**config.mk**
```make
export PLATFORM = asap7
export DESIGN_NAME = amo_core_arbiter
export DESIGN_NICKNAME = d
export VERILOG_FILES = /design/src/rtl/aquila_config_pkg.sv /design/src/rtl/amo_core_arbiter_picker.sv /design/src/rtl/amo_core_arbiter.sv
export SDC_FILE = /design/constraint.sdc
export NUM_CORES = 1
export LEC_CHECK = 0
export BUFFER_PORTS_ARGS = -buffer_cell BUFx2_ASAP7_75t_R
export CORE_MARGIN = 1
export CORE_UTILIZATION = 40
export CORNER = BC
export DETAILED_ROUTE_END_ITERATION = 10
export GPL_ROUTABILITY_DRIVEN = 0
export PLACE_DENSITY = 0.74
export SLEW_MARGIN = 20
export SYNTH_ARGS = -nofsm -noshare
export SYNTH_HDL_FRONTEND = slang
export SYNTH_SLANG_ARGS = --single-unit
```
**constraint.sdc**
```tcl
# times in ps, capacitances in fF
create_clock -name clk_i -period 350 [get_ports clk_i]
set_input_delay 17.5 -clock clk_i [delete_from_list [all_inputs] [get_ports clk_i]]
set_output_delay 17.5 -clock clk_i [all_outputs]
set_load 0.5 [all_outputs]
```
**src/rtl/aquila_config_pkg.sv**
```systemverilog
// Shared aquila configuration: core count, AMO type encodings and arbiter states.
// The LOCK state exists only when AMO_LR_LOCK_EN is defined.
package aquila_config;

  localparam int CORE_NUMS = 4;

  localparam logic [4:0] AMO_TYPE_LR = 5'b00010;
  localparam logic [4:0] AMO_TYPE_SC = 5'b00011;

`ifdef AMO_LR_LOCK_EN
  typedef enum logic [1:0] {IDLE, ISSUE, WAIT, LOCK} arb_state_e;
`else
  typedef enum logic [1:0] {IDLE, ISSUE, WAIT} arb_state_e;
`endif

  // Only the low two type bits tell LR apart from the other AMO encodings.
  function automatic logic is_lr(input logic is_amo, input logic [4:0] amo_type);
    return is_amo && (amo_type[1:0] == AMO_TYPE_LR[1:0]);
  endfunction

endpackage

```
**src/rtl/amo_core_arbiter_picker.sv**
```systemverilog
// Combinational round-robin picker: first requester at or after ptr_i, wrapping modulo N.
module rr_priority_picker #(
  parameter int N    = 4,
  parameter int IDXW = 2
) (
  input  logic [N-1:0]    req_i,
  input  logic [IDXW-1:0] ptr_i,
  output logic [N-1:0]    grant_o,
  output logic [IDXW-1:0] idx_o
);

  logic [IDXW-1:0] k;
  logic            found;

  // NOTE: every output and temporary gets a default first so no latch is inferred.
  always_comb begin
    grant_o = '0;
    idx_o   = '0;
    found   = 1'b0;
    k       = '0;
    for (int i = 0; i < N; i++) begin
      k = IDXW'((int'(ptr_i) + i) % N);
      if (!found && req_i[k]) begin
        found      = 1'b1;
        grant_o[k] = 1'b1;
        idx_o      = k;
      end
    end
  end

endmodule

```
**src/rtl/amo_core_arbiter.sv**
```systemverilog
// Round-robin arbiter funnelling per-core AMO requests into a single atomic unit.
// Define AMO_LR_LOCK_EN to hold the grant on a core after its LR until SC or timeout.
module amo_core_arbiter
  import aquila_config::*;
#(
  parameter int CORE_NUMS      = aquila_config::CORE_NUMS,
  parameter int CORE_NUMS_BITS = 2,
  parameter int XLEN           = 32,
  parameter int LOCK_CYCLES    = 64
) (
  input  logic                      clk_i,
  input  logic                      rst_i,
  input  logic [CORE_NUMS-1:0]      core_strobe_i,
  input  logic [CORE_NUMS*XLEN-1:0] core_addr_i,
  input  logic [CORE_NUMS-1:0]      core_rw_i,
  input  logic [CORE_NUMS*XLEN-1:0] core_data_i,
  input  logic [CORE_NUMS-1:0]      core_is_amo_i,
  input  logic [CORE_NUMS*5-1:0]    core_amo_type_i,
  output logic [CORE_NUMS-1:0]      core_done_o,
  output logic [XLEN-1:0]           core_data_o,
  output logic [CORE_NUMS_BITS-1:0] au_core_id_o,
  output logic                      au_strobe_o,
  output logic [XLEN-1:0]           au_addr_o,
  output logic                      au_rw_o,
  output logic [XLEN-1:0]           au_data_o,
  output logic                      au_is_amo_o,
  output logic [4:0]                au_amo_type_o,
  input  logic                      au_done_i,
  input  logic [XLEN-1:0]           au_data_i
);

  if (LOCK_CYCLES < 1 || CORE_NUMS_BITS < $clog2(CORE_NUMS)) begin : g_param_check
    $error("amo_core_arbiter: LOCK_CYCLES must be >= 1 and CORE_NUMS_BITS wide enough");
  end

  arb_state_e                state_q, state_d;
  logic [CORE_NUMS-1:0]      pending_q, pending_d;
  logic [CORE_NUMS_BITS-1:0] rr_ptr_q, rr_ptr_d;
  logic                      au_strobe_q, au_strobe_d;
  logic [CORE_NUMS_BITS-1:0] au_core_id_q, au_core_id_d;
  logic [XLEN-1:0]           au_addr_q, au_addr_d;
  logic                      au_rw_q, au_rw_d;
  logic [XLEN-1:0]           au_data_q, au_data_d;
  logic                      au_is_amo_q, au_is_amo_d;
  logic [4:0]                au_amo_type_q, au_amo_type_d;

  logic [CORE_NUMS-1:0]      eligible, pick_req, pick_grant, done_vec;
  logic [CORE_NUMS_BITS-1:0] pick_idx;
  logic                      pick_valid, busy;

`ifdef AMO_LR_LOCK_EN
  localparam int LockCntW = $clog2(LOCK_CYCLES + 1);
  logic [LockCntW-1:0] lock_cnt_q, lock_cnt_d;
`endif

  rr_priority_picker #(
    .N    (CORE_NUMS),
    .IDXW (CORE_NUMS_BITS)
  ) u_picker (
    .req_i   (pick_req),
    .ptr_i   (rr_ptr_q),
    .grant_o (pick_grant),
    .idx_o   (pick_idx)
  );

  assign pick_valid = |pick_grant;

  always_comb begin
    eligible = pending_q | core_strobe_i;
    busy     = (state_q == ISSUE) || (state_q == WAIT);
    done_vec = '0;
    if (busy && au_done_i) done_vec[au_core_id_q] = 1'b1;
`ifdef AMO_LR_LOCK_EN
    // While locked the held au_core_id_q still names the LR owner.
    pick_req = (state_q == LOCK) ? (eligible & (CORE_NUMS'(1) << au_core_id_q)) : eligible;
`else
    pick_req = eligible;
`endif
  end

  always_comb begin
    state_d       = state_q;
    pending_d     = eligible & ~done_vec;
    rr_ptr_d      = rr_ptr_q;
    au_strobe_d   = 1'b0;
    au_core_id_d  = au_core_id_q;
    au_addr_d     = au_addr_q;
    au_rw_d       = au_rw_q;
    au_data_d     = au_data_q;
    au_is_amo_d   = au_is_amo_q;
    au_amo_type_d = au_amo_type_q;
`ifdef AMO_LR_LOCK_EN
    lock_cnt_d    = lock_cnt_q;
`endif

    if ((state_q == IDLE
`ifdef AMO_LR_LOCK_EN
         || state_q == LOCK
`endif
        ) && pick_valid) begin
      state_d       = ISSUE;
      au_strobe_d   = 1'b1;
      au_core_id_d  = pick_idx;
      au_addr_d     = core_addr_i[int'(pick_idx)*XLEN +: XLEN];
      au_rw_d       = core_rw_i[pick_idx];
      au_data_d     = core_data_i[int'(pick_idx)*XLEN +: XLEN];
      au_is_amo_d   = core_is_amo_i[pick_idx];
      au_amo_type_d = core_amo_type_i[int'(pick_idx)*5 +: 5];
    end else if (busy && au_done_i) begin
      rr_ptr_d = CORE_NUMS_BITS'((int'(au_core_id_q) + 1) % CORE_NUMS);
      state_d  = IDLE;
`ifdef AMO_LR_LOCK_EN
      lock_cnt_d = '0;
      if (is_lr(au_is_amo_q, au_amo_type_q)) state_d = LOCK;
`endif
    end else if (state_q == ISSUE) begin
      state_d = WAIT;
`ifdef AMO_LR_LOCK_EN
    end else if (state_q == LOCK) begin
      // Owner not requesting this cycle: age the lock, release after LOCK_CYCLES.
      if (lock_cnt_q == LockCntW'(LOCK_CYCLES - 1)) begin
        state_d    = IDLE;
        lock_cnt_d = '0;
      end else begin
        lock_cnt_d = lock_cnt_q + 1'b1;
      end
`endif
    end
  end

  // NOTE: sequential state uses non-blocking assignments only.
  always_ff @(posedge clk_i or posedge rst_i) begin
    if (rst_i) begin
      state_q       <= IDLE;
      pending_q     <= '0;
      rr_ptr_q      <= '0;
      au_strobe_q   <= 1'b0;
      au_core_id_q  <= '0;
      au_addr_q     <= '0;
      au_rw_q       <= 1'b0;
      au_data_q     <= '0;
      au_is_amo_q   <= 1'b0;
      au_amo_type_q <= '0;
`ifdef AMO_LR_LOCK_EN
      lock_cnt_q    <= '0;
`endif
    end else begin
      state_q       <= state_d;
      pending_q     <= pending_d;
      rr_ptr_q      <= rr_ptr_d;
      au_strobe_q   <= au_strobe_d;
      au_core_id_q  <= au_core_id_d;
      au_addr_q     <= au_addr_d;
      au_rw_q       <= au_rw_d;
      au_data_q     <= au_data_d;
      au_is_amo_q   <= au_is_amo_d;
      au_amo_type_q <= au_amo_type_d;
`ifdef AMO_LR_LOCK_EN
      lock_cnt_q    <= lock_cnt_d;
`endif
    end
  end

  assign core_done_o   = done_vec;
  assign core_data_o   = au_data_i;
  assign au_strobe_o   = au_strobe_q;
  assign au_core_id_o  = au_core_id_q;
  assign au_addr_o     = au_addr_q;
  assign au_rw_o       = au_rw_q;
  assign au_data_o     = au_data_q;
  assign au_is_amo_o   = au_is_amo_q;
  assign au_amo_type_o = au_amo_type_q;

endmodule
```
* Word level (Yosys, flattened, before mapping)
Index checks and enable logic that the tools add are counted.
Widths: inputs -> output; s select.
** Word-level totals
- Bits in registers :: 82
- Input port bits :: 323
- Word-level logic and storage cells :: 94
** Operators by class
- Add/subtract/negate cells :: 4
- Multiply operators :: 1
- Order comparisons :: 11
- Equal/unequal tests :: 2
- Shift operators :: 3
- Mux-type cells :: 38
- Bitwise logic cells :: 7
- Reduce and logical (&&, ||, !) cells :: 18
** Operators with widths (number)
- $shiftx 128x8->32 :: 2
- $mux 4 :: 5
- $shiftx 20x6->5 :: 1
- $lt 2x3->1 const B :: 6
- $or 4x4->4 :: 4
- $mux 1 :: 15
- $mux 2 :: 7
- $bmux 1 s2 :: 6
- $demux 1 s2 :: 5
- $ge 2x1->1 const B :: 5
- $logic_and 1x1->1 :: 10
- $mul 2x3->5 const B :: 1
- $add 2x1->2 const B :: 2
- $add 2x2->2 const B :: 2
- $and 4x4->4 :: 1
- $not 4->4 :: 1
- $reduce_or 4->1 :: 1
- $logic_not 1->1 :: 3
- $reduce_bool 3->1 :: 1
- $eq 2x1->1 const B :: 1
- $eq 2x2->1 const B :: 1
- $logic_not 2->1 :: 1
- $reduce_and 2->1 :: 1
- $logic_or 1x1->1 :: 1
- $not 1->1 :: 1

* Longest topological paths before layout
Gate-level depths: netlist (run 1).
- Depth after elaboration :: 17
- Depth in mapped cells :: 9
- Gate-level depth less buffers :: 6

* By module
A second synthesis (run 1) with hierarchy kept.
** Second synthesis, totals
- Cell total of the unflattened synthesis :: 755
- Area total of the unflattened synthesis :: 121.553 sq um
** By module, submodules not included
- amo_core_arbiter :: instances 1, cells an instance 723, area an instance 118.054 sq um, sequential area each 31.085 sq um
- rr_priority_picker :: instances 1, cells an instance 32, area an instance 3.499 sq um, sequential area each 0.000 sq um

* Worst setup path after synthesis (run 1)
Ideal clock, no wire load.
- Path type :: reg2reg
- From :: register rr_ptr_q[1]
- To :: register au_addr_q[28] (netlist: au_addr_o[28])
- Arrival :: 201.8 ps
- Data required time :: 335.2 ps
- Slack :: 133.4 ps
- Stages on the path, launching flop included :: 10
- Cell sequence :: DFFASRHQNx1 -> INVx1 -> AND2x2 -> AOI221x1 -> BUFx6f -> NAND2x2 -> BUFx3 -> BUFx3 -> AO21x1 -> OA211x2
** Between the ends
- Longest elaborated chain between the ends :: 14
** RTL lines
- from (decl) :: line amo_core_arbiter.sv:38 : logic [CORE_NUMS_BITS-1:0] rr_ptr_q, rr_ptr_d;
- from (signal assigned) :: line amo_core_arbiter.sv:150 : rr_ptr_q <= rr_ptr_d;
- parallel branches: the longest is 14 deep, another holds $add 2x1->2
- to (signal assigned) :: line amo_core_arbiter.sv:153 : au_addr_q <= au_addr_d;
- to (decl) :: line amo_core_arbiter.sv:41 : logic [XLEN-1:0] au_addr_q, au_addr_d;
Parallel ways; which one is timed is not known. The select of a mux whose other input is x is not followed.
A chain may end at the register's enable or synchronous reset.

* Worst setup path after layout (run 1)
- From :: register rr_ptr_q[1]
- To :: register au_data_q[15] (netlist: au_data_o[15])
** Between the ends
- Longest elaborated chain between the ends :: 14
** RTL lines
- parallel branches: the longest is 14 deep, another holds $add 2x1->2
- to (signal assigned) :: line amo_core_arbiter.sv:155 : au_data_q <= au_data_d;
- to (decl) :: line amo_core_arbiter.sv:43 : logic [XLEN-1:0] au_data_q, au_data_d;
Parallel ways; which one is timed is not known. The select of a mux whose other input is x is not followed.

==> results of run 1 <==
[placed cells by master (no fill, tap or decap)]
cell type    count
INVx4            1
AOI21x1          4
INVx1           84
AO21x2           2
XOR2x2           2
NOR2x1           3
BUFx6f           8
BUFx4            9
BUFx8            2
BUFx3            4
DFFASRHQNx1     82
OA21x2           1
AO21x1         202
OAI21x1          1
BUFx24           1
OR3x1           55
BUFx2          462
AOI22x1          1
INVx2            3
OA211x2         59
AOI211x1         1
INVx3            3
NAND2x1         61
AOI221x1         1
AND2x2          22
AND3x1          92
AO221x1         17
NAND2x2          1
MAJx2            1
AND4x1           2
TIEHIx1         82
[cell type report]
cell class / count / area, µm² / share of cell area (%)
Sequential cell: 82 / 31.1 / 24.2
Tap cell: 112 / 3.27 / 2.54
Clock inverter: 4 / 0.306 / 0.238
Multi-Input combinational cell: 528 / 49.6 / 38.6
Inverter: 87 / 3.85 / 2.99
Timing Repair Buffer: 474 / 35.6 / 27.6
Tie cell: 82 / 3.59 / 2.79
Clock buffer: 12 / 1.34 / 1.04
[worst paths after layout]
path                             startpoint               end  slack, ps  cells after the start
setup / recovery                rr_ptr_q[1]     au_data_o[15]         25                      7
hold / removal             core_strobe_i[3]      pending_q[3]          3                      4
setup reg to reg                rr_ptr_q[1]     au_data_o[15]         25                      7
hold reg to reg                pending_q[0]      pending_q[0]         46                      1
max in group asynchronous             rst_i      au_data_o[7]        237                      4
min in group asynchronous             rst_i  au_amo_type_o[0]          8                      3
[sequential cells by signal, indices dropped and copies added (netlist names)]
signal,cells
au_rw_o,1
pending_q,4
au_core_id_o,2
au_is_amo_o,1
au_addr_o,32
au_strobe_o,1
rr_ptr_q,2
state_q,2
au_amo_type_o,5
au_data_o,32
[cell families after synthesis]
family	count (synthesis)	share of synthesized area, %
and+or+nand+nor	236	22.3
DFF	82	33.4
xor gates and xnor gates	2	0.344
buffers and inverters	192	13.3
other	1	0.0469
AOI/OAI and AO/OA	289	30.5
adders and majority gates	1	0.141
[through the flow]
step / power (mW) / setup WS, ps / hold slack (ps) / utilization (%) / instances
after floorplan: 0.415 / 133 / 18.8 / - / 884
after global placement: 0.508 / 91.2 / 34.5 / 52.2 / 1272
after detailed placement: 0.508 / 88.0 / 35.0 / 52.2 / 1272
after CTS: 0.752 / 76.0 / 0.0568 / 55.7 / 1375
after global routing: 0.776 / 59.7 / 0.888 / 55.9 / 1381
final: 0.752 / 24.6 / 3.01 / 55.9 / 1381
[critical path: cells and delay by family (launching register included)]
| family | cells | cell delay [ps] |
|---|---|---|
| AO/OA/AOI/OAI | 4 | 112 |
| buffers and inverters | 2 | 57 |
| flip-flops | 1 | 57 |
| AND/OR/NAND/NOR | 1 | 20 |
[per-layer routing]
layer | up-vias | track usage, % | share of wire, %
M1 | 3597 | - | -
M4 | 261 | 5.10 | 16
M5 | 34 | 6.28 | 8.5
M6 | 8 | 1.00 | 0.84
M7 | - | 0 | 0
M3 | 985 | 21.1 | 43
M2 | 4840 | 26.9 | 32
[power groups by stage]
| stage | combinational [mW] | sequential (mW) | clock, mW |
|---|---|---|---|
| 6_report | 0.221 | 0.303 | 0.227 |
| 5_1_grt | 0.231 | 0.304 | 0.240 |
| 4_1_cts | 0.219 | 0.304 | 0.229 |
| 3_5_place_dp | 0.197 | 0.311 | 0 |
| 3_3_place_gp | 0.196 | 0.311 | 0 |
| 2_1_floorplan | 0.104 | 0.311 | 0 |
[repair_timing]
action / in CTS / in global routing
hold endpoints to repair: 71 / 7
hold buffers: 87 / 6
setup endpoints to repair: 0 / 0
[synth_stat cells]
cell / number / area share (%)
OA21x2: 1 / 0.11
BUFx6f: 9 / 1.4
AOI211x1: 1 / 0.19
BUFx2: 80 / 6.3
AND2x2: 22 / 2.1
AOI21x1: 4 / 0.50
DFFASRHQNx1: 82 / 33
BUFx4: 2 / 0.22
INVx2: 2 / 0.13
AO21x2: 1 / 0.11
XOR2x2: 2 / 0.34
BUFx3: 13 / 1.2
BUFx4f: 1 / 0.13
INVx1: 85 / 4.0
AOI221x1: 1 / 0.22
MAJx2: 1 / 0.14
OR3x1: 55 / 5.2
TIEHIx1: 1 / 0.047
AND3x1: 92 / 8.6
NAND2x1: 61 / 5.7
AO21x1: 203 / 19
AO221x1: 17 / 2.7
OAI21x1: 1 / 0.13
NAND2x2: 1 / 0.16
AOI22x1: 1 / 0.16
AND4x1: 2 / 0.22
NOR2x1: 3 / 0.28
OA211x2: 59 / 7.4
==> metrics, run 1 <==
run status=finished clean; post-synthesis average cell area=0.116 µm²; setup TNS=0 ps; first-pass GRT wire length=4.63 mm; Setup Viol. Count Final=0; vias per cell=7.04; Clk pin slew, worst setup/hold paths=20 ps; # rows=56; combinational group share of total power=29.5%; Slew HR=25.4%; post-cts sizing count=0; CP max stage cell=DFFASRHQNx1; Critical Path AT=370 ps; register area share after synthesis=33.4%; CP peak stage delay=57 ps; Core Footprint=230 µm²; full die area=298 µm²; Initial Util=40.5%; post-synth cell types=28; NumNets Final=1587; P&R area growth vs syn=38.0%; sw power=217 µW; #FFs+latches synth=82; DRC viols=0; wire length on M4=494 µm; sum of routed wire segments on M2=990 µm; die width=17.3 µm; sequential share of power=40.4%; power share of the clock group=30.2%; Final Max Slew Viols=0; hpwl dp=2.22 mm; post-synthesis cell count=803; VDD IR-drop max=2680 µV; Critical Path RT=395 ps; First-pass DRT Iterations=4; CP endpoint kind=flip-flop; H-tree depth=3; unrepaired setup endpoints after global routing=false; worst-path fanout max=143; latest clock arrival within the worst-skew pair=49 ps; HP Class=input pin to flip-flop; Max Freq=3070 MHz; CTS Root Cell=BUFx4; Port Buffers=368; TritonCTS clock tree=done; sw frac=28.9%; CP startpoint kind=flip-flop; Leakage=74.9 nW; Clock Sink Count=82; CP dominant cell by count=AO21x1; Cell Area, Synth=93.2 µm²; DR WL/cell=2.24 µm; skew final=3.36 ps; Post-DRT Antenna Nets=0; worst-path cell chain=INVx1 -> AND2x2 -> AOI221x1 -> BUFx24 -> AO21x1 -> AO21x1 -> OA211x2; clock period minus worst slack=325 ps; maxcap violations=0; critical path class=flip-flop to flip-flop; IO Pins=433; GRT Util Overall=12.0%; Hold Fails Final Rpt=0; Die Height=17.3 µm; crit share post-route=93.0%; TritonCTS Buffers=9; Clock Tree Buf Depth=2; total grt overflow=0; final wirelength=3.09 mm; # diodes=0; final instance area=129 µm²; vias=9725; PwrDens=5850 nW/µm²; post-CTS setup buffer count=0; DP Area=120 µm²; Internal=535 µW; vias in the first global route=8823; share of cells above drive strength 1=45.8%; pin count of the biggest net entering global routing=144; slew at the pin closest to its max-slew limit=239 ps; M3 wire length=1.32 mm; YS warnings=1; fill cell count=1290; initial detailed-routing violation count=258
No activity file was read; power rests on OpenSTA's default activity.
==> run 2: changes to the inputs <==
- CELL_PAD_IN_SITES_DETAIL_PLACEMENT: unset -> 1
- CELL_PAD_IN_SITES_GLOBAL_PLACEMENT: unset -> 1
- CORE_UTILIZATION: 40 -> 36
- PLACE_DENSITY: 0.74 -> unset
- PLACE_DENSITY_LB_ADDON: unset -> 0.1
- SKIP_LAST_GASP: unset -> 1
==> run 2 against run 1 <==
Net effect: die area up 9.8%; core utilization down 5.7 points; count of clock-buffer cells in the layout unchanged; worst setup slack worse by 3.8 ps; flip-flop and latch count unchanged; worst hold slack worse by 0.28 ps; sequential share of layout area up 0.085 points; final cell count up 0.22%; combinational power about the same; power up 0.68%; clock power up 3%; critical endpoint is now au_addr_o[7]; largest cell class unchanged.
==> metrics, run 2 (synthesis gave the netlist of run 1 again) <==
run status=finished clean; Clock Tree Buf Depth=2; pin count of the biggest net entering global routing=144; Core Footprint=255 µm²; final instance area=128 µm²; VDD IR-drop max=1680 µV; P&R area growth vs syn=37.6%; skew final=4.00 ps; # rows=59; CP max stage cell=DFFASRHQNx1; CP startpoint kind=flip-flop; most frequent cells in the layout=BUFx2 (458), AO21x1 (202), AND3x1 (92); Leakage=73.7 nW; post-cts sizing count=0; CP endpoint kind=flip-flop; final wirelength=3.33 mm; M3 wire length=1.42 mm; First-pass DRT Iterations=4; Final Max Slew Viols=0; H-tree depth=3; wire length on M4=429 µm; GR Util M3=21.3%; Critical Path AT=366 ps; Hold-fix buffers, CTS=82; GRT Util Overall=11.8%; worst-path cell chain=OA211x2 -> AOI221x1 -> BUFx6f -> BUFx3 -> AND3x1 -> AO21x1 -> BUFx2 -> AO221x1 -> BUFx2; vias in the first global route=9108; Critical Path RT=387 ps; hpwl dp=2.37 mm; Clock Sink Count=82; Max Freq=3040 MHz; vias per cell=6.96; first-pass GRT wire length=4.89 mm; NumNets Final=1585; Top Usage Layer GRT=M2; Worst R2R Start=rr_ptr_q[1]; slew at the pin closest to its max-slew limit=263 ps; Hold Fails Final Rpt=0; WP buf/inv=4; CP dominant cell by count=BUFx2; FF+latch area=31.1 µm²; maxcap violations=0; unrepaired setup endpoints after global routing=false; grt M2 use=24.7%; Post-DRT Antenna Nets=0; crit-path leading delay family=buffers and inverters; Clk pin slew, worst setup/hold paths=20 ps; clock period minus worst slack=329 ps; HP Class=input pin to flip-flop; # diodes=0; DRC viols=0; Slew HR=17.7%; share of cells above drive strength 1=45.7%; post-CTS setup buffer count=0; critical path launch point=rr_ptr_q[1]; M4 Resource Use GR=5.78%; worst-path fanout max=82; most common cell after layout, fill and taps aside=BUFx2; setup TNS=0 ps; Setup Viol. Count Final=0; TritonCTS clock tree=done; DP Area=120 µm²; initial detailed-routing violation count=206; Initial Util=36.5%; IO Pins=433; crit share post-route=94.0%; sum of routed wire segments on M2=1.15 mm; fill cell count=2073; Die Height=18.1 µm; Port Buffers=368; Hold Startpoint=core_data_i[70]; vias=9638; TritonCTS Buffers=9; total grt overflow=0; CP peak stage delay=57 ps; latest clock arrival within the worst-skew pair=49 ps; CTS Root Cell=BUFx4; critical path class=flip-flop to flip-flop; PwrDens=5910 nW/µm²; multi-input logic area=49.6 µm²; DR WL/cell=2.41 µm; full die area=327 µm²; die width=18.1 µm
==> run 2: cell count changes in the layout (fill, tap and decap cells not counted) <==
cell / delta
INVx5: +1
BUFx24: -1
BUFx3: +6
BUFx2: -4
BUFx12: +1
BUFx6f: -3
BUFx8: -1
INVx3: -2
==> run 2: final timing paths <==
path,endpoint,slack (ps),cells past startpoint
max in group asynchronous,au_addr_o[15],251,3
min,au_data_o[6],3,3
max reg2reg,au_addr_o[7],21,9
min reg2reg,pending_q[0],44,1
max,au_addr_o[7],21,9
min in group asynchronous,au_data_o[3],5,2
==> run 2: final cells by class <==
type / count / area share (%)
sequential: 82 / 24.3
timing repair buffer: 472 / 27.2
tap: 118 / 2.68
clock inverter: 3 / 0.205
clock buffer: 12 / 1.09
multi-input combinational: 528 / 38.7
inverter: 87 / 3.00
tie: 82 / 2.80
==> run 2: tightest hold or removal path: stages <==
cell and delay, ps:
BUFx2 10, AO21x1 15, OA211x2 21
==> run 2: report_power, final <==
| part | total [mW] | internal, mW | switching [mW] |
|---|---|---|---|
| logic | 0.221 | 0.144 | 0.0764 |
| registers | 0.303 | 0.293 | 0.0103 |
| clock network | 0.233 | 0.103 | 0.131 |
| total | 0.757 | 0.540 | 0.217 |
==> run 2: stage by stage <==
step | setup slack [ps] | util (%) | cells | power, mW | hold WS [ps]
final | 20.8 | 50.2 | 1384 | 0.757 | 2.73
after global routing | 22.1 | 50.2 | 1384 | 0.782 | 0.331
after CTS | 44.2 | 50.0 | 1377 | 0.759 | 0.0515
after detailed placement | 67.6 | 47.0 | 1280 | 0.509 | 35.0
after global placement | 71.4 | 47.0 | 1280 | 0.509 | 34.9
after floorplan | 133 | - | 884 | 0.415 | 18.8
==> run 2: per-layer routing <==
layer | vias up | part of all wire (%)
M3 | 690 | 43
M2 | 5060 | 35
M5 | 12 | 9.8
M1 | 3592 | -
M7 | - | 0
M6 | 2 | 0.060
M4 | 282 | 13
==> run 3: changes to the inputs <==
- CORE_UTILIZATION: 36 -> 33
- clock period: 350 -> 305 ps (I/O delays scaled with it)
==> run 3 against run 2 <==
Net effect: flip-flop and latch count unchanged; worst setup slack got worse by 21 ps; register-to-register slack worse by 21 ps; sequential power up 15%; count of clock-buffer cells in the layout unchanged; clock skew fell by 0.13 ps; clock power increased by 5%; core utilization shrank 2.6 points; worst hold slack got worse by 1.6 ps; power up 12%; first-iteration DRC count fell by 4.4%; non-clock buffer count grew 29; critical path type unchanged.
==> metrics, run 3 (synthesis gave the netlist of run 1 again) <==
Core Footprint=276 µm²; crit share post-route=99.9%; vias in the first global route=9534; CP peak stage delay=53 ps; DRC viols=0; CP dominant cell by count=BUFx2; maxcap violations=0; post-cts sizing count=0; # diodes=0; Critical Path RT=350 ps; hpwl dp=2.38 mm; placed insts=1284; vias per cell=6.86; IO Pins=433; total grt overflow=0; Post-Layout Cell Count=1418; share of cells above drive strength 1=46.9%; GR Util M3=21.1%; HP Class=input pin to flip-flop; PwrDens=6490 nW/µm²; Critical Path AT=350 ps; pin count of the biggest net entering global routing=122; skew final=3.86 ps; setup TNS=0 ps; most frequent cells in the layout=BUFx2 (479), AO21x1 (202), AND3x1 (92); TritonCTS Buffers=9; first-pass GRT wire length=5.01 mm; DR WL/cell=2.41 µm; P&R area growth vs syn=40.8%; clock period minus worst slack=305 ps; Port Buffers=368; fill cell count=2164; critical path class=flip-flop to flip-flop; Clock Tree Buf Depth=2; Die Height=18.8 µm; # rows=61; crit-path leading delay family=buffers and inverters; M4 Resource Use GR=5.88%; worst-path cell chain=INVx1 -> AND2x2 -> AOI221x1 -> BUFx24 -> BUFx16f -> AND3x1 -> AO21x1 -> BUFx2 -> AO221x1 -> BUFx2; full die area=354 µm²; slew at the pin closest to its max-slew limit=172 ps; grt M2 use=23.1%; Initial Util=33.8%; Hold WS=1.14 ps; Max Freq=3280 MHz; Hold Fails Final Rpt=0; Top Usage Layer GRT=M2; worst-path fanout max=105; Leakage=77.9 nW; FF+latch area=31.1 µm²; Post-DRT Antenna Nets=0; CP startpoint kind=flip-flop; Final Max Slew Viols=0; Clock Sink Count=82; NumNets Final=1614; vias=9731; H-tree depth=3; most common cell after layout, fill and taps aside=BUFx2; initial detailed-routing violation count=197; CP max stage cell=DFFASRHQNx1; run status=finished clean; Clk pin slew, worst setup/hold paths=20 ps; CTS Root Cell=BUFx4; Slew HR=46.1%; VDD IR-drop max=1900 µV; latest clock arrival within the worst-skew pair=49 ps; multi-input logic area=49.6 µm²; CP endpoint kind=flip-flop; final wirelength=3.42 mm; WP buf/inv=5; die width=18.8 µm; Setup Viol. Count Final=0; First-pass DRT Iterations=4; TritonCTS clock tree=done; GRT Util Overall=11.3%
-- run 3: changes by cell type in the layout (fill, tap and decap cells not counted), sizes merged --
cell and change:
INV +1, BUF +29
-- run 3: layer usage --
layer  up-vias  wire length (µm)
M7           -                 0
M6           0                 7
M5          26               323
M4         271               437
M3         731              1480
M2        5052              1180
M1        3651                 -
-- run 3: layout make-up --
cell class,count,area share [%]
Tie cell,82,2.73
Sequential cell,82,23.7
Tap cell,122,2.71
Inverter,87,2.93
Multi-Input combinational cell,528,37.8
Clock buffer,12,0.867
Clock inverter,4,0.256
Timing Repair Buffer,501,29.0
-- run 3: worst reg2reg max path, stage by stage, from the launching register on --
cell         delay [ps]
DFFASRHQNx1          53
INVx1                14
AND2x2               18
AOI221x1             36
BUFx24               35
BUFx16f              22
AND3x1               62
AO21x1               15
BUFx2                13
AO221x1              19
BUFx2                14
-- run 3: path summary, 6_finish.rpt --
path	from	end	slack, ps	cells after the start
worst max register to register	rr_ptr_q[1]	au_addr_o[16]	0.2	10
worst max-delay path	rr_ptr_q[1]	au_addr_o[16]	0.2	10
max in group asynchronous	rst_i	au_addr_o[16]	244	5
min in group asynchronous	rst_i	au_data_o[8]	7	5
worst min-delay path	core_data_i[79]	au_data_o[15]	1	3
worst min register to register	state_q[0]	state_q[0]	46	1
-- run 3: timing repair --
item	4_1_cts	5_1_grt
hold buffers	105	3
hold endpoints to repair	100	4
setup endpoints to repair	0	16
setup buffers	0	8
-- run 3: through the flow --
stage	instance area [µm²]	power (mW)	worst slack [ps]	util (%)
after floorplan	96.7	0.477	88.4	-
after global placement	120	0.583	60.2	43.7
after detailed placement	120	0.584	50.4	43.7
after CTS	130	0.854	24.8	47.0
after global routing	131	0.879	-1.00	47.6
final	131	0.851	0.180	47.6
-- run 3: power breakdown --
group,internal [mW],switching (mW)
clock network,0.0913,0.154
logic,0.170,0.0883
registers,0.336,0.0119
